==> config.mk <==
export PLATFORM = ihp-sg13g2
export DESIGN_NAME = fifo_burst_scheduler
export DESIGN_NICKNAME = d
export VERILOG_FILES = /design/src/rtl/fifo_burst_scheduler.sv
export SDC_FILE = /design/constraint.sdc
export NUM_CORES = 1
export LEC_CHECK = 0
export ABC_AREA = 0
export BUFFER_PORTS_ARGS = -buffer_cell sg13g2_buf_2
export CAP_MARGIN = 20
export CORE_MARGIN = 22
export CORE_UTILIZATION = 50
export CTS_BUF_LIST = sg13g2_buf_8 sg13g2_buf_16
export DETAILED_ROUTE_END_ITERATION = 12
export PLACE_DENSITY = 0.74
export SYNTH_ARGS = -nofsm -noshare
export SYNTH_HDL_FRONTEND = slang
export SYNTH_SLANG_ARGS = --single-unit
==> constraint.sdc <==
create_clock -name clk -period 3.3 [get_ports clk]
set_input_delay 0.165 -clock clk [delete_from_list [all_inputs] [get_ports clk]]
set_output_delay 0.165 -clock clk [all_outputs]
set_load 0.01 [all_outputs]
==> src/rtl/fifo_burst_scheduler.sv <==
// Read-side controller for the dual-clock PDMA FIFO: tracks fill level from the
// synchronized write pointer, requests PDMA bursts and sequences FIFO reads.
module fifo_burst_scheduler #(
  parameter int ADDRWIDTH = 3,
  parameter int BURST     = 4,
  parameter int TIMEOUT   = 255
) (
  input  logic                 clk,
  input  logic                 rstn,
  input  logic                 enable,
  input  logic                 flush,
  input  logic [ADDRWIDTH:0]   wptr_gray_sync,
  output logic [ADDRWIDTH:0]   rptr_gray,
  output logic [ADDRWIDTH-1:0] rd_addr,
  output logic                 fifo_re,
  output logic                 dma_req,
  output logic [ADDRWIDTH:0]   dma_len,
  input  logic                 dma_ack,
  input  logic                 dma_ready,
  output logic [ADDRWIDTH:0]   level,
  output logic                 empty,
  output logic                 busy
);

  localparam int PW = ADDRWIDTH + 1;
  localparam int TW = $clog2(TIMEOUT + 1);

  typedef enum logic [1:0] {IDLE, REQ, XFER, DONE} state_t;

  function automatic logic [PW-1:0] gray2bin(input logic [PW-1:0] g);
    logic [PW-1:0] b;
    b[PW-1] = g[PW-1];
    for (int i = PW - 2; i >= 0; i--) b[i] = b[i+1] ^ g[i];
    return b;
  endfunction

  function automatic logic [PW-1:0] bin2gray(input logic [PW-1:0] b);
    return b ^ (b >> 1);
  endfunction

  state_t          state, state_nxt;
  logic [PW-1:0]   wbin, rbin, rbin_inc, cnt, len_sel;
  logic [TW-1:0]   timer;
  logic            start, at_thresh;

  assign level     = wbin - rbin;
  assign empty     = (level == '0);
  assign busy      = (state != IDLE);
  assign rd_addr   = rbin[ADDRWIDTH-1:0];
  assign fifo_re   = (state == XFER) && dma_ready;
  assign rbin_inc  = rbin + 1'b1;
  assign at_thresh = (level >= PW'(BURST));
  assign len_sel   = at_thresh ? PW'(BURST) : level;
  // Flush and timeout only ever drain the residue; the threshold path caps at BURST.
  assign start     = (state == IDLE) && enable &&
                     (at_thresh || (!empty && ((timer == TW'(TIMEOUT)) || flush)));

  always_comb begin
    state_nxt = state;
    case (state)
      IDLE: if (start) state_nxt = REQ;
      REQ:  if (dma_ack) state_nxt = XFER;
      XFER: if (fifo_re && (cnt == PW'(1))) state_nxt = DONE;
      DONE: state_nxt = IDLE;
      default: state_nxt = IDLE;
    endcase
  end

  always_ff @(posedge clk or negedge rstn) begin
    if (!rstn) begin
      state     <= IDLE;
      wbin      <= '0;
      rbin      <= '0;
      rptr_gray <= '0;
      cnt       <= '0;
      dma_req   <= 1'b0;
      dma_len   <= '0;
      timer     <= '0;
    end else begin
      state <= state_nxt;
      wbin  <= gray2bin(wptr_gray_sync);
      if (fifo_re) begin
        rbin      <= rbin_inc;
        rptr_gray <= bin2gray(rbin_inc);
        cnt       <= cnt - 1'b1;
      end
      if (start) begin
        dma_len <= len_sel;
        cnt     <= len_sel;
        dma_req <= 1'b1;
      end else if ((state == REQ) && dma_ack) begin
        dma_req <= 1'b0;
      end
      // Partial-fill timer only runs while idling on a non-empty sub-burst level.
      if ((state != IDLE) || start || empty || at_thresh)
        timer <= '0;
      else if (timer != TW'(TIMEOUT))
        timer <= timer + 1'b1;
    end
  end

endmodule

==> ihp-sg13g2_excerpts/config.mk <==
# Excerpt of ihp-sg13g2/config.mk
# The design's config.mk overrides what is set with ?=.
export DONT_USE_CELLS += \
sg13g2_lgcp_1 \
sg13g2_sighold \
sg13g2_slgcp_1 \
sg13g2_dfrbp_2
export IO_PLACER_V ?= Metal2
export IO_PLACER_H ?= Metal3
export CORE_MARGIN ?= 17.5
export PLACE_DENSITY ?= 0.65
export MIN_ROUTING_LAYER    ?= Metal2
export MAX_ROUTING_LAYER    ?= Metal5
==> ihp-sg13g2_excerpts/tech.lef <==
# Excerpt of ihp-sg13g2/lef/sg13g2_tech.lef
LAYER Metal2
  TYPE ROUTING ;
  DIRECTION VERTICAL ;
  PITCH 0.48 ;
  WIDTH 0.20 ;
END Metal2
LAYER Metal3
  TYPE ROUTING ;
  DIRECTION HORIZONTAL ;
  PITCH 0.42 ;
  WIDTH 0.20 ;
END Metal3
LAYER Metal4
  TYPE ROUTING ;
  DIRECTION VERTICAL ;
  PITCH 0.48 ;
  WIDTH 0.20 ;
END Metal4
LAYER Metal5
  TYPE ROUTING ;
  DIRECTION HORIZONTAL ;
  PITCH 0.42 ;
  WIDTH 0.20 ;
END Metal5
# Excerpt of ihp-sg13g2/lef/sg13g2_stdcell.lef
SITE CoreSite
  CLASS CORE ;
  SIZE 0.48 BY 3.78 ;
END CoreSite
==> ihp-sg13g2_excerpts/setRC.tcl <==
# Excerpt of ihp-sg13g2/setRC.tcl
# kohm/um and pF/um, for estimates until the routed wires are extracted.
set_layer_rc -layer Metal2 -resistance 2.53519E-03 -capacitance 1.69121E-04
set_layer_rc -layer Metal3 -resistance 1.54329E-03 -capacitance 1.82832E-04
set_layer_rc -layer Metal4 -resistance 6.31424E-04 -capacitance 1.66454E-04
set_layer_rc -layer Metal5 -resistance 6.84051E-04 -capacitance 8.57431E-05
set_wire_rc -signal -resistance 2.07259E-03 -capacitance 1.73072E-04
set_wire_rc -clock -resistance 2.48603E-03 -capacitance 1.44812E-04
==> ihp-sg13g2_excerpts/cells.lib <==
/* Parts of the Liberty data used for synthesis and timing (excerpt, values as in the source). It
   holds, for a selection of cell families, the type with the most instances after synthesis of the
   first run. It also covers part of the worst setup path after layout of the first run. Delay
   tables are given for some arcs of that path, cut to the rows and columns near its slews and
   loads. Where several tables fit an arc's edges, the slowest sets its delay; tables that set no
   delay on this path are left out. Further tables are examples, with their first few index points
   only. Other cells, attributes and tables are omitted. */
/* ihp-sg13g2/lib/sg13g2_stdcell_typ_1p20V_25C.lib */
library (sg13g2_stdcell_typ_1p20V_25C) {
  delay_model : table_lookup;
  capacitive_load_unit (1,pf);
  leakage_power_unit : "1pW";
  time_unit : "1ns";
  voltage_unit : "1V";
  nom_temperature : 25;
  nom_voltage : 1.2;
  operating_conditions (sg13g2_stdcell_typ_1p20V_25C) {
    process : 1;
    temperature : 25;
    voltage : 1.2;
  }
  lu_table_template (TIMING_DELAY_7x7ds1) {
    variable_1 : input_net_transition;
    variable_2 : total_output_net_capacitance;
  }
  power_lut_template (passive_POWER_7x1ds1) {
    variable_1 : input_transition_time;
  }
  cell (sg13g2_a21oi_1) {
    area : 9.072;
    cell_leakage_power : 114.477;
    pin (Y) {
      direction : "output";
      function : "!((A1*A2)+B1)";
      max_capacitance : 0.3;
    }
    pin (A1) {
      direction : "input";
      capacitance : 0.00301392;
      rise_capacitance : 0.00298592;
      fall_capacitance : 0.00304192;
    }
    pin (A2) {
      direction : "input";
      capacitance : 0.00304949;
      rise_capacitance : 0.00309582;
      fall_capacitance : 0.00300316;
    }
    pin (B1) {
      direction : "input";
      capacitance : 0.00287829;
      rise_capacitance : 0.0029488;
      fall_capacitance : 0.00280779;
    }
  }
  cell (sg13g2_a21oi_2) {
    area : 14.5152;
    pin (Y) {
      direction : "output";
      function : "!((A1*A2)+B1)";
      max_capacitance : 0.6;
      timing () {
        related_pin : "A1";
        timing_sense : negative_unate;
        timing_type : combinational;
        cell_fall (TIMING_DELAY_7x7ds1) {
          index_1 ("0.0186, 0.0966");
          index_2 ("0.001, 0.0468");
          values ( \
            "0.0360945, 0.133629", \
            "0.0637239, 0.17566" \
          );
        }
      }
    }
    pin (A1) {
      direction : "input";
      capacitance : 0.00581304;
      rise_capacitance : 0.00575811;
      fall_capacitance : 0.00586796;
    }
    pin (A2) {
      direction : "input";
      capacitance : 0.00608028;
      rise_capacitance : 0.00617136;
      fall_capacitance : 0.0059892;
    }
    pin (B1) {
      direction : "input";
      capacitance : 0.00564011;
      rise_capacitance : 0.00578165;
      fall_capacitance : 0.00549856;
    }
  }
  cell (sg13g2_dfrbpq_1) {
    area : 48.9888;
    cell_leakage_power : 510.516;
    pin (Q) {
      direction : "output";
      function : "IQ";
      max_capacitance : 0.3;
      timing () {
        related_pin : "CLK";
        timing_sense : non_unate;
        timing_type : rising_edge;
        cell_rise (TIMING_DELAY_7x7ds1) {
          index_1 ("0.0186, 0.0966");
          index_2 ("0.001, 0.0234, 0.039, 0.0648");
          values ( \
            "0.156312, 0.221556, 0.264872, 0.336742", \
            "0.193883, 0.259702, 0.303134, 0.374646" \
          );
        }
      }
    }
    pin (CLK) {
      direction : "input";
      capacitance : 0.00276968;
      rise_capacitance : 0.00296935;
      fall_capacitance : 0.00253673;
      internal_power () {
        rise_power (passive_POWER_7x1ds1) {
          index_1 ("0.0186, 0.0966, 0.174");
          values ( \
            "0.0110468, 0.0106605, 0.0106869" \
          );
        }
      }
    }
    pin (D) {
      direction : "input";
      capacitance : 0.00141962;
      rise_capacitance : 0.00140953;
      fall_capacitance : 0.00142972;
    }
    pin (RESET_B) {
      direction : "input";
      capacitance : 0.00508666;
      rise_capacitance : 0.00509659;
      fall_capacitance : 0.00507838;
    }
    ff (IQ,IQN) {
      clear : "RESET_B'";
      clocked_on : "CLK";
      next_state : "D";
    }
  }
  cell (sg13g2_mux2_2) {
    area : 19.9584;
    pin (X) {
      direction : "output";
      function : "(!S*A0)+(S*A1)";
      max_capacitance : 0.6;
      timing () {
        related_pin : "S";
        timing_sense : positive_unate;
        timing_type : combinational;
        when : "(!A0 * A1)";
        cell_fall (TIMING_DELAY_7x7ds1) {
          index_1 ("0.0966, 0.174");
          index_2 ("0.001, 0.0468, 0.078");
          values ( \
            "0.16078, 0.239513, 0.277549", \
            "0.184982, 0.264767, 0.302877" \
          );
        }
      }
    }
    pin (A0) {
      direction : "input";
      capacitance : 0.00277208;
      rise_capacitance : 0.00281155;
      fall_capacitance : 0.0027326;
    }
    pin (A1) {
      direction : "input";
      capacitance : 0.00287527;
      rise_capacitance : 0.00291488;
      fall_capacitance : 0.00283566;
    }
    pin (S) {
      direction : "input";
      capacitance : 0.00504218;
      rise_capacitance : 0.0050886;
      fall_capacitance : 0.00499575;
    }
  }
  cell (sg13g2_nand2_1) {
    area : 7.2576;
    cell_leakage_power : 81.2456;
    pin (Y) {
      direction : "output";
      function : "!(A*B)";
      max_capacitance : 0.3;
    }
    pin (A) {
      direction : "input";
      capacitance : 0.00288593;
      rise_capacitance : 0.00292764;
      fall_capacitance : 0.00284422;
    }
    pin (B) {
      direction : "input";
      capacitance : 0.00297812;
      rise_capacitance : 0.00309603;
      fall_capacitance : 0.0028602;
    }
  }
  cell (sg13g2_nor2b_2) {
    area : 12.7008;
    pin (Y) {
      direction : "output";
      function : "!(A+!B_N)";
      max_capacitance : 0.6;
      timing () {
        related_pin : "B_N";
        timing_sense : positive_unate;
        timing_type : combinational;
        cell_rise (TIMING_DELAY_7x7ds1) {
          index_1 ("0.0966, 0.174, 0.3294");
          index_2 ("0.001, 0.0468, 0.078");
          values ( \
            "0.116584, 0.252127, 0.34221", \
            "0.14183, 0.278166, 0.368214", \
            "0.178896, 0.316831, 0.406917" \
          );
        }
      }
    }
    pin (A) {
      direction : "input";
      capacitance : 0.00567165;
      rise_capacitance : 0.00582798;
      fall_capacitance : 0.00551533;
    }
    pin (B_N) {
      direction : "input";
      capacitance : 0.00268047;
      rise_capacitance : 0.00272502;
      fall_capacitance : 0.00263592;
    }
  }
  cell (sg13g2_o21ai_1) {
    area : 9.072;
    cell_leakage_power : 126.64;
    pin (Y) {
      direction : "output";
      function : "!((A1+A2)*B1)";
      max_capacitance : 0.3;
      timing () {
        related_pin : "A1";
        timing_sense : negative_unate;
        timing_type : combinational;
        cell_rise (TIMING_DELAY_7x7ds1) {
          index_1 ("0.0186, 0.0966");
          index_2 ("0.039, 0.0648");
          values ( \
            "0.330984, 0.508018", \
            "0.363672, 0.540956" \
          );
        }
      }
    }
    pin (A1) {
      direction : "input";
      capacitance : 0.00337155;
      rise_capacitance : 0.00346418;
      fall_capacitance : 0.00327892;
    }
    pin (A2) {
      direction : "input";
      capacitance : 0.0033406;
      rise_capacitance : 0.00352754;
      fall_capacitance : 0.00315366;
    }
    pin (B1) {
      direction : "input";
      capacitance : 0.00320963;
      rise_capacitance : 0.00329962;
      fall_capacitance : 0.00311964;
    }
  }
  cell (sg13g2_xnor2_1) {
    area : 14.5152;
    cell_leakage_power : 194.767;
    pin (Y) {
      direction : "output";
      function : "!(A^B)";
      max_capacitance : 0.3;
    }
    pin (A) {
      direction : "input";
      capacitance : 0.00562179;
      rise_capacitance : 0.00565498;
      fall_capacitance : 0.0055886;
    }
    pin (B) {
      direction : "input";
      capacitance : 0.00508831;
      rise_capacitance : 0.00510961;
      fall_capacitance : 0.00506701;
    }
  }
}
Cells and area after synthesis of the first run, for the excerpt's cell types
{"lib_cell": "dfrbpq_1", "n": 29, "total_area_um2": 1420.7}
{"lib_cell": "o21ai_1", "n": 12, "total_area_um2": 108.9}
{"lib_cell": "xnor2_1", "n": 11, "total_area_um2": 159.7}
{"lib_cell": "a21oi_1", "n": 11, "total_area_um2": 99.8}
{"lib_cell": "nand2_1", "n": 11, "total_area_um2": 79.8}
{"lib_cell": "mux2_2", "n": 2, "total_area_um2": 39.9}
{"lib_cell": "a21oi_2", "n": 1, "total_area_um2": 14.5}
{"lib_cell": "nor2b_2", "n": 1, "total_area_um2": 12.7}
{"lib_cell": "other types (23)", "n": 78, "total_area_um2": 825.6}
{"lib_cell": "all cells", "n": 156, "total_area_um2": 2761.5}

Worst setup path after layout of the first run, arc by arc
Extracted parasitics: loads include the wires, and delays are computed at the effective capacitance, not at the whole load.
{"block": "layout_path_start", "path_type": "register -> register", "launch_clk_at_ns": 0.1664}
{"lib_cell": "dfrbpq_1", "arc": "CLK -> Q", "edge_in_out": "rise -> rise", "input_wire_delay_ns": 0.0000, "in_slew_ns": 0.0237, "load_cap_pF": 0.0345, "cell_delay_ns": 0.2547, "t_out_ns": 0.4211}
{"lib_cell": "nor2b_2", "arc": "B_N -> Y", "edge_in_out": "rise -> rise", "input_wire_delay_ns": 0.0005, "in_slew_ns": 0.1452, "load_cap_pF": 0.0138, "cell_delay_ns": 0.1704, "t_out_ns": 0.5919}
{"lib_cell": "a21oi_2", "arc": "A1 -> Y", "edge_in_out": "rise -> fall", "input_wire_delay_ns": 0.0001, "in_slew_ns": 0.0761, "load_cap_pF": 0.0285, "cell_delay_ns": 0.1211, "t_out_ns": 0.7132}
{"lib_cell": "mux2_2", "arc": "S -> X", "edge_in_out": "fall -> fall", "input_wire_delay_ns": 0.0004, "in_slew_ns": 0.1038, "load_cap_pF": 0.0291, "cell_delay_ns": 0.2111, "t_out_ns": 0.9247}
{"lib_cell": "o21ai_1", "arc": "A1 -> Y", "edge_in_out": "fall -> rise", "input_wire_delay_ns": 0.0003, "in_slew_ns": 0.0767, "load_cap_pF": 0.0420, "cell_delay_ns": 0.3754, "t_out_ns": 1.3004}
{"lib_cell": "nor3_2", "arc": "A -> Y", "edge_in_out": "rise -> fall", "input_wire_delay_ns": 0.0010, "in_slew_ns": 0.4327, "load_cap_pF": 0.0019, "cell_delay_ns": 0.1126, "t_out_ns": 1.4140}
{"block": "layout_capture", "t_arrival_ns": 1.4140, "required_time_ns": 3.3311, "path_slack_ns": 1.9170}

==> results.md, run 1 <==
* Rel. slew slack at 82.7%
* DRC at 0
* Worst Max-Slew Pin Slew at 0.433 ns
* Input/output buffers at 27
* Hold Crit Class: in -> reg
* Final setup fails at 0
* Hold depth at 1
* Max H-tree Level at 3
* Yosys warns at 1
* Worst Hold End: wbin[3]$_DFF_PN0_
* Global-route wire length before repair at 7.39 mm
* CTS Buffer Depth at 2
* Clock latency on the worst-skew pair at 0.17 ns
* Largest net degree at the start of global routing at 9
* Hold_buf cts at 0
* Peak supply drop at 3220 uV
* Leading cell type in the layout, fill and taps excluded: dfrbpq_1
* Metal2 Wirelength at 2.71 mm
* Postcts setup bufs at 0
* HP Start: wptr_gray_sync[3]
* Hold slack final at 0.0964 ns
* Core area at 5310 um2
* Reg2reg path depth at 5
* Post-Route WL at 4.61 mm
* RSZ-0062 raised after global routing: false
* Syn_nets at 166
* Clock-pin slew on the worst setup and hold paths at 0.02 ns
* Multi-input logic area at 1240 um2
* Detailed Route Iter0 Violations at 54
* DR WL Metal4 at 67 um
* Fin Clk Skew at 0.00416 ns
* Cells after Synth at 156
* Design Power at 1.38 mW
* Cts repair resizes at 0
* Critical Path AT at 1.41 ns
* Period utilisation layout at 41.9%
* Netlist cell types at 31
* Initial antenna violation count at 0
* CTS tree: built
* Nets at 205
* Sequential share of the synthesized area at 51.4%
* DR WL Metal3 at 1.84 mm
* # rows at 19
* Clk root buf: buf_8
* Most frequent cells in the layout: 29 x dfrbpq_1, 27 x buf_2, 12 x o21ai_1
* Clk sinks at 29
* Die area at 14000 um2
* Startpoint Class: flip-flop
* Share of cells above drive strength 1 at 21.9%
* Max-fanout violation count at 0
* Pleak at 149 nW
* HPWL Detailed at 3.56 mm
* Die Y at 118 um
* Synth Flop Type: dfrbpq_1
* Reg-to-reg startpoint: rbin[0]$_DFFE_PN0P_
* Gpl congestion at 0.516
* GRT Total Usage at 5.07%
* Status: completed
* Area growth from synthesis to layout at 16.6%
* Dpl ws at 1.92 ns
* Critical setup path kind: reg -> reg
* Reg2reg end: timer[5]$_DFFE_PN0P_
* CP required at 3.33 ns
* Starting Density at 52.0%
* Vias in the first global route at 1162
* I/O pin total at 29
* CP Max Fanout at 8
* DRT antenna net count at 0
* # diodes at 0
* Worst Slack Setup Final at 1.92 ns
* Crit-path max cell delay at 0.38 ns
* CTS buffer count at 9
* Fillers at 277
* Syn Std Cell Area at 2760 um2
* Worst setup EP type: flip-flop
* Die X at 118 um
* Final Slew Violations at 0
* Reg2reg setup slack at 1.92 ns
* GRT overflow at 0
* Wirelength per Cell at 23.5 um
* Number of well taps at 0
* Max-Cap Viols at 0
* Via count at 1126
* Register area at 1420 um2
* Pwr Density at 430 nW/um2
* CP top delay family: compound AO/OA/AOI/OAI gates
* Yosys reg bits at 29
* TritonRoute pass-1 iters at 4
* Fmax at 723 MHz
* CP bufs+invs at 0
* Critical path cell sequence: nor2b_2, a21oi_2, mux2_2, o21ai_1, nor3_2
* Endpoints failing hold at 0
* Vias/cell at 5.74
* Mean Syn Cell Area at 17.7 um2
* CP max stage cell: o21ai_1
* Fin Setup TNS at 0 ns
* Clock period minus worst slack at 1.38 ns
## kinds of logic (layout without fill, tap and decap cells)
| family | after synthesis | count (layout) | share of synthesized area, % |
|---|---|---|---|
| xor+xnor | 20 | 20 | 10.5 |
| other cells | 1 | 1 | 0.263 |
| mux | 4 | 4 | 2.76 |
| simple gates | 63 | 63 | 21.7 |
| flops | 29 | 29 | 51.4 |
| buf+inv | 11 | 51 | 3.29 |
| compound gates | 28 | 28 | 9.99 |
## worst max-delay path by stage
| stage | start | to | slack, ns | cells after the start |
|---|---|---|---|---|
| floorplan | rbin[1]$_DFFE_PN0P_ | timer[5]$_DFFE_PN0P_ | 2.19 | 7 |
| detailed placement | rbin[0]$_DFFE_PN0P_ | timer[3]$_DFFE_PN0P_ | 1.92 | 5 |
| CTS | rbin[0]$_DFFE_PN0P_ | timer[1]$_DFFE_PN0P_ | 1.91 | 5 |
| finish | rbin[0]$_DFFE_PN0P_ | timer[5]$_DFFE_PN0P_ | 1.92 | 5 |
| global route | rbin[0]$_DFFE_PN0P_ | timer[1]$_DFFE_PN0P_ | 1.79 | 5 |
| global placement | rbin[0]$_DFFE_PN0P_ | timer[5]$_DFFE_PN0P_ | 2.00 | 5 |
## synth_stat cells (2+ instances only)
master / instances / area (um2)
buf_1: 2 / 14.5
xnor2_1: 11 / 160
nand2b_1: 4 / 36.3
o21ai_1: 12 / 109
nand2_1: 11 / 79.8
mux2_2: 2 / 39.9
and3_1: 6 / 76.2
nor2_1: 11 / 79.8
xor2_1: 9 / 131
a21o_1: 3 / 38.1
nor2b_1: 7 / 63.5
mux2_1: 2 / 36.3
dfrbpq_1: 29 / 1420
and4_1: 3 / 43.5
inv_1: 7 / 38.1
nor3_2: 2 / 32.7
a21oi_1: 11 / 99.8
nor3_1: 6 / 54.4
and2_1: 5 / 45.4
nand3_1: 2 / 18.1
## final cells by class
cell class	instances	area share, %
Clock buffer	9	6.60
Clock inverter	3	0.507
Inverter	7	1.18
Multi-Input combinational cell	115	38.6
Sequential cell	29	44.1
Tie cell	1	0.225
Timing Repair Buffer	32	8.74
## power by group
group | switching (mW) | internal [mW] | total, mW
combinational | 0.218 | 0.194 | 0.412
clock | 0.102 | 0.202 | 0.304
sequential | 0.0538 | 0.613 | 0.667
## routing by layer
layer / global-route usage [%] / vias up / part of all wire (%)
Metal1: - / 631 / -
Metal2: 13.7 / 480 / 59
Metal3: 7.41 / 15 / 40
Metal4: 0 / 0 / 1.5
Metal5: 0 / - / 0
## per-stage QoR
step                cell area, um2  utilization [%]  cells
floorplan                     2760                -    156
global placement              2990             56.3    184
detailed placement            2990             56.3    184
CTS                           3220             60.6    196
global route                  3220             60.6    196
finish                        3220             60.6    196
## worst reg2reg max path: cells and delay by family, from the launching register on
family / cells / stage delay, ns
compound gates: 2 / 0.50
simple gates: 2 / 0.28
flops: 1 / 0.25
mux: 1 / 0.21
## registers in the layout, summed over array words and instances, names as in the netlist
signal     flops
cnt            4
dma_len        3
dma_req        1
rbin           3
rptr_gray      4
state          2
timer          8
wbin           4
Power figures use the tool's default switching activity.
==> inputs of run 2 (changes only) <==
clock period = 1.3 ns   (was 3.3 ns; I/O delays follow)
==> run 2 against run 1 <==
Flip-flop and latch count unchanged; clock-buffer cell count is the same; die area unchanged; largest cell class unchanged; combinational power rose to 2.7 times the previous value; critical path type unchanged.
==> results.md, run 2 (synthesized netlist as in run 1, its figures left out) <==
* Max reg flops at 8 (unchanged)
* Number of well taps at 0 (unchanged)
* Area growth from synthesis to layout at 20.0%
* Vias/cell at 5.84 (+1.6%)
* Peak supply drop at 9000 uV (+180%)
* Critical setup path kind: reg -> reg
* GRT overflow at 0 (unchanged)
* Endpoints failing hold at 0 (unchanged)
* Internal at 2.61 mW (+160%)
* Fin Clk Skew at 0.00279 ns (-0.00138 ns)
* Critical Path AT at 1.28 ns (-0.13 ns)
* Core area at 5310 um2 (unchanged)
* Cell area after layout at 3310 um2 (+2.9%)
* DRC at 0 (unchanged)
* GRT Total Usage at 5.21% (+0.14 points)
* Fin Setup TNS at 0 ns (unchanged)
* Max H-tree Level at 3 (unchanged)
* Die area at 14000 um2 (unchanged)
* Final Slew Violations at 0 (unchanged)
* Post-Route WL at 4.98 mm (+8.0%)
* RSZ-0062 raised after global routing: false
* Input/output buffers at 27 (unchanged)
* Clock-pin slew on the worst setup and hold paths at 0.02 ns (about the same)
* Die Y at 118 um (unchanged)
* Top reg by flops: timer
* Rel. slew slack at 90.4% (+7.6 points)
* CP max stage cell: dfrbpq_2
* Worst Max-Slew Pin Slew at 0.241 ns (-0.192 ns)
* Initial antenna violation count at 0 (unchanged)
* Period utilisation layout at 94.9% (+53 points)
* Clk root buf: buf_8
* Global-route wire length before repair at 7.84 mm (+6.0%)
* CP required at 1.35 ns (-1.98 ns)
* CTS Buffer Depth at 2 (unchanged)
* Nets at 214 (+4.4%)
* Combinational share of power at 31.5% (+1.7 points)
* DRT antenna net count at 0 (unchanged)
* Clock power share at 21.4% (-0.6 points)
* CTS tree: built
* Fmax at 811 MHz (+12%)
* CTS buffer count at 9 (unchanged)
* Crit-path max cell delay at 0.21 ns (-0.17 ns)
* Detailed Route Iter0 Violations at 89 (+65%)
* Inst Count DP at 187 (+1.6%)
* # diodes at 0 (unchanged)
* HPWL Detailed at 3.71 mm (+4.1%)
* Starting Density at 52.0% (unchanged)
* Share of cells above drive strength 1 at 22.4% (+0.50 points)
* # rows at 19 (unchanged)
* Via count at 1197 (+6.3%)
* Wirelength per Cell at 24.3 um (+3.2%)
* Sw Pwr at 0.988 mW (+160%)
* Largest net degree at the start of global routing at 9 (unchanged)
* Die X at 118 um (unchanged)
* Most frequent cells in the layout: 28 x dfrbpq_1, 28 x buf_2, 12 x o21ai_1
* TritonRoute pass-1 iters at 4 (unchanged)
* Sequential power share at 47.1% (-1.1 points)
* Max-fanout violation count at 0 (unchanged)
* Max-Cap Viols at 0 (unchanged)
* Status: completed
* Pleak at 144 nW (-3.0%)
* Startpoint Class: flip-flop
* CP Max Fanout at 8 (unchanged)
* Non-Filler Instances at 205 (+4.6%)
* Clock period minus worst slack at 1.23 ns (-0.150 ns)
* Worst setup EP type: flip-flop
* I/O pin total at 29 (unchanged)
* Switching Fraction at 27.5% (+0.44 points)
* Vias in the first global route at 1231 (+5.9%)
* Pwr Density at 1090 nW/um2 (+150%)
* Critical path cell sequence: xor2_1, buf_2, nor3_1, mux2_2, buf_1, o21ai_1, buf_8, nor2_1
* DP Area at 3010 um2 (+0.73%)
* Gpl congestion at 0.512 (-0.85%)
* Clock latency on the worst-skew pair at 0.17 ns (about the same)
* Hold Crit Class: in -> reg
* Clk sinks at 29 (unchanged)
* Final setup fails at 0 (unchanged)
run 2: cell count changes in the layout (fill, tap and decap cells not counted):
| cell | change |
|---|---|
| dlygate4sd3_1 | +1 |
| buf_2 | +1 |
| dfrbpq_1 | -1 |
| buf_1 | +6 |
| buf_8 | +1 |
| dfrbpq_2 | +1 |
run 2: worst paths after layout:
check,startpoint,end,slack (ns),cells after the start
worst min register to register,rptr_gray[0]$_DFFE_PN0P_,rptr_gray[0]$_DFFE_PN0P_,0.28,2
worst max register to register,rptr_gray[3]$_DFFE_PN0P_,timer[3]$_DFFE_PN0P_,0.07,8
min in group asynchronous,rstn,timer[7]$_DFFE_PN0P_,0.12,1
worst min-delay path,wptr_gray_sync[0],wbin[0]$_DFF_PN0_,0.04,2
worst max-delay path,rptr_gray[3]$_DFFE_PN0P_,timer[3]$_DFFE_PN0P_,0.07,8
max in group asynchronous,rstn,dma_req$_DFFE_PN0P_,0.87,2
run 2: layout make-up:
type | count | area, um2
repair buffers | 41 | 374
flip-flops and latches | 29 | 1420
fillers | 285 | 2000
tie cells | 1 | 7.26
clock inverters | 3 | 16.3
clock buffers | 9 | 212
multi-input cells | 115 | 1240
inverters | 7 | 38.1
run 2: through the flow:
| stage | hold slack (ns) | setup slack [ns] | util, % | power (mW) |
|---|---|---|---|---|
| 6_report | 0.0438 | 0.0669 | 62.4 | 3.60 |
| 5_1_grt | 0.0382 | 0.00320 | 62.4 | 3.78 |
| 4_1_cts | 0.0370 | 0.0313 | 61.8 | 3.59 |
| 2_1_floorplan | 0.0972 | 0.185 | - | 2.39 |
| 3_3_place_gp | 0.167 | 0.0486 | 56.7 | 2.75 |
| 3_5_place_dp | 0.168 | -0.0507 | 56.7 | 2.79 |
run 2: layer usage:
metal	track usage, %	share of wire [%]	wire [um]	vias to the layer above
Metal3	7.13	38	1910	18
Metal1	-	-	-	646
Metal4	0	2.3	117	0
Metal5	0	0	0	-
Metal2	14.7	59	2950	533
run 2: repair_timing:
| action | CTS | global route |
|---|---|---|
| gates resized for setup | 0 | 1 |
| hold buffers | 1 | 0 |
| setup endpoints to repair | 8 | 1 |
| endpoints found under the hold margin | 1 | 0 |
| setup buffers | 1 | 4 |
| gates cloned | 0 | 0 |
| pin swaps | 1 | 2 |
run 2: critical path, delay by kind of cell, from the launching register on:
family	cells	cell delay [ns]
xor gates and xnor gates	1	0.17
muxes	1	0.18
DFF	1	0.21
and+or+nand+nor	2	0.08
AOI/OAI and AO/OA	1	0.14
buffers and inverters	3	0.34
run 2: power by group through the flow:
stage / sequential (mW) / combinational, mW / clock [mW]
2_1_floorplan: 1.71 / 0.680 / 0
3_3_place_gp: 1.68 / 1.06 / 0
3_5_place_dp: 1.70 / 1.09 / 0
4_1_cts: 1.69 / 1.12 / 0.778
5_1_grt: 1.72 / 1.25 / 0.812
6_report: 1.69 / 1.13 / 0.771
==> inputs of run 3 (changes only) <==
CTS_BUF_LIST = sg13g2_buf_4   (was sg13g2_buf_8 sg13g2_buf_16)
==> run 3 against run 2 <==
Sequential power barely moved; sequential share of layout area rose by 0.77 points; maximum frequency fell by 1.3%; critical path type unchanged; largest power group unchanged; highest routed layer unchanged.
==> results.md, run 3 (synthesized netlist as in run 1, its figures left out) <==
* CTS buffer count at 9 (unchanged)
* Pleak at 145 nW (+0.40%)
* CP required at 1.40 ns (+0.05 ns)
* Period utilisation layout at 96.1% (+1.3 points)
* Nets at 215 (+0.47%)
* DRT antenna net count at 0 (unchanged)
* Area growth from synthesis to layout at 17.9%
* Vias in the first global route at 1228 (-0.24%)
* CP Max Fanout at 6 (-2)
* Critical Path AT at 1.35 ns (+0.07 ns)
* TritonRoute pass-1 iters at 4 (unchanged)
* HPWL Detailed at 3.71 mm (unchanged)
* Inst Count DP at 187 (unchanged)
* Post-Route WL at 4.88 mm (-2.0%)
* Most frequent cells in the layout: 28 x dfrbpq_1, 28 x buf_2, 12 x o21ai_1
* Max-fanout violation count at 0 (unchanged)
* GRT Total Usage at 5.08% (-0.13 points)
* CTS tree: built
* Status: completed
* Reg2reg path depth at 7 (-1)
* Core area at 5310 um2 (unchanged)
* Via count at 1186 (-0.92%)
* GRT overflow at 0 (unchanged)
* Hold slack final at 0.0157 ns (-0.0281 ns)
* Rel. slew slack at 90.3% (-0.11 points)
* Vias/cell at 5.76 (-1.4%)
* CTS Buffer Depth at 2 (unchanged)
* Final setup fails at 0 (unchanged)
* I/O pin total at 29 (unchanged)
* Hold Crit Class: in -> reg
* Largest net degree at the start of global routing at 9 (unchanged)
* Fmax at 800 MHz (-1.3%)
* Wirelength per Cell at 23.7 um (-2.4%)
* Fillers at 290 (+1.8%)
* Number of well taps at 0 (unchanged)
* Gpl congestion at 0.512 (unchanged)
* Cell area after layout at 3260 um2 (-1.8%)
* Fin Setup TNS at 0 ns (unchanged)
* DP Area at 3010 um2 (unchanged)
* Max-Cap Viols at 0 (unchanged)
* Reg-to-reg startpoint: rptr_gray[3]$_DFFE_PN0P_
* Clock period minus worst slack at 1.25 ns (+0.0168 ns)
* Peak supply drop at 8980 uV (-0.28%)
* Die area at 14000 um2 (unchanged)
* Clk root buf: buf_4
* Detailed Route Iter0 Violations at 52 (-42%)
* Clk sinks at 29 (unchanged)
* Die X at 118 um (unchanged)
* Share of cells above drive strength 1 at 23.3% (+0.86 points)
* Starting Density at 52.0% (unchanged)
* Final Slew Violations at 0 (unchanged)
* Critical setup path kind: reg -> reg
* DRC at 0 (unchanged)
* Clock latency on the worst-skew pair at 0.22 ns (+0.05 ns)
* Top reg by flops: timer
* Initial antenna violation count at 0 (unchanged)
* Worst Max-Slew Pin Slew at 0.244 ns (+0.00288 ns)
* Max reg flops at 8 (unchanged)
* Endpoints failing hold at 0 (unchanged)
* Die Y at 118 um (unchanged)
* Max H-tree Level at 3 (unchanged)
* Critical Path End: dma_len[2]$_DFFE_PN0P_
* Reg2reg end: dma_len[2]$_DFFE_PN0P_
* Non-Filler Instances at 206 (+0.49%)
* Startpoint Class: flip-flop
* Clock-pin slew on the worst setup and hold paths at 0.04 ns (+0.02 ns)
* Crit path from: rptr_gray[3]$_DFFE_PN0P_
* Pwr Density at 1010 nW/um2 (-6.7%)
* Global-route wire length before repair at 7.73 mm (-1.5%)
* Worst setup EP type: flip-flop
* Fin Clk Skew at 0.00351 ns (+0.000720 ns)
* Reg2reg setup slack at 0.05 ns (-0.02 ns)
* # diodes at 0 (unchanged)
* Input/output buffers at 27 (unchanged)
* # rows at 19 (unchanged)
run 3: critical path, stage by stage (launching register included):
cell and delay (ns):
dfrbpq_2 0.21, xor2_1 0.17, buf_2 0.13, nor3_1 0.04, mux2_2 0.18, buf_1 0.09, nor3_2 0.19, a21o_1 0.12
run 3: layout make-up:
cell class	count	area, um2	share of cell area [%]
sequential	29	1420	43.7
clock buffer	9	131	4.01
inverter	7	38.1	1.17
timing repair buffer	42	390	12.0
clock inverter	3	16.3	0.502
tie	1	7.26	0.223
multi-input combinational	115	1250	38.4
run 3: worst min-delay path by stage:
| stage | start | end | slack, ns | depth (start not counted) |
|---|---|---|---|---|
| after CTS | wptr_gray_sync[2] | wbin[2]$_DFF_PN0_ | 0.009 | 2 |
| after detailed placement | wptr_gray_sync[3] | wbin[3]$_DFF_PN0_ | 0.17 | 1 |
| after floorplan | wptr_gray_sync[3] | wbin[3]$_DFF_PN0_ | 0.1 | 0 |
| final | wptr_gray_sync[2] | wbin[2]$_DFF_PN0_ | 0.02 | 2 |
| after global routing | wptr_gray_sync[2] | wbin[2]$_DFF_PN0_ | 0.004 | 2 |
| after global placement | wptr_gray_sync[3] | wbin[3]$_DFF_PN0_ | 0.17 | 1 |
run 3: metrics by stage:
step / setup WS (ns) / util (%) / power [mW]
floorplan: 0.185 / - / 2.39
global placement: 0.0486 / 56.7 / 2.75
detailed placement: -0.0507 / 56.7 / 2.79
CTS: 0.00304 / 60.6 / 3.28
global route: -0.0197 / 61.3 / 3.49
finish: 0.0501 / 61.3 / 3.30
run 3: layer usage:
layer | part of all wire, % | routed length [um] | global-route usage [%]
Metal5 | 0 | 0 | 0
Metal2 | 60 | 2930 | 14.1
Metal3 | 39 | 1890 | 7.10
Metal4 | 1.3 | 65 | 0
run 3: timing repair:
item	4_1_cts	5_1_grt
hold endpoints to repair	2	0
endpoints found under the setup margin	8	1
pin swaps	1	2
resized for setup	0	3
setup buffers	1	4
hold buffers	2	0
run 3: power by group:
part	total, mW	internal [mW]	switching (mW)
Clock	0.469	0.259	0.210
Combinational	1.14	0.542	0.598
Sequential	1.69	1.56	0.133
Total	3.30	2.36	0.941
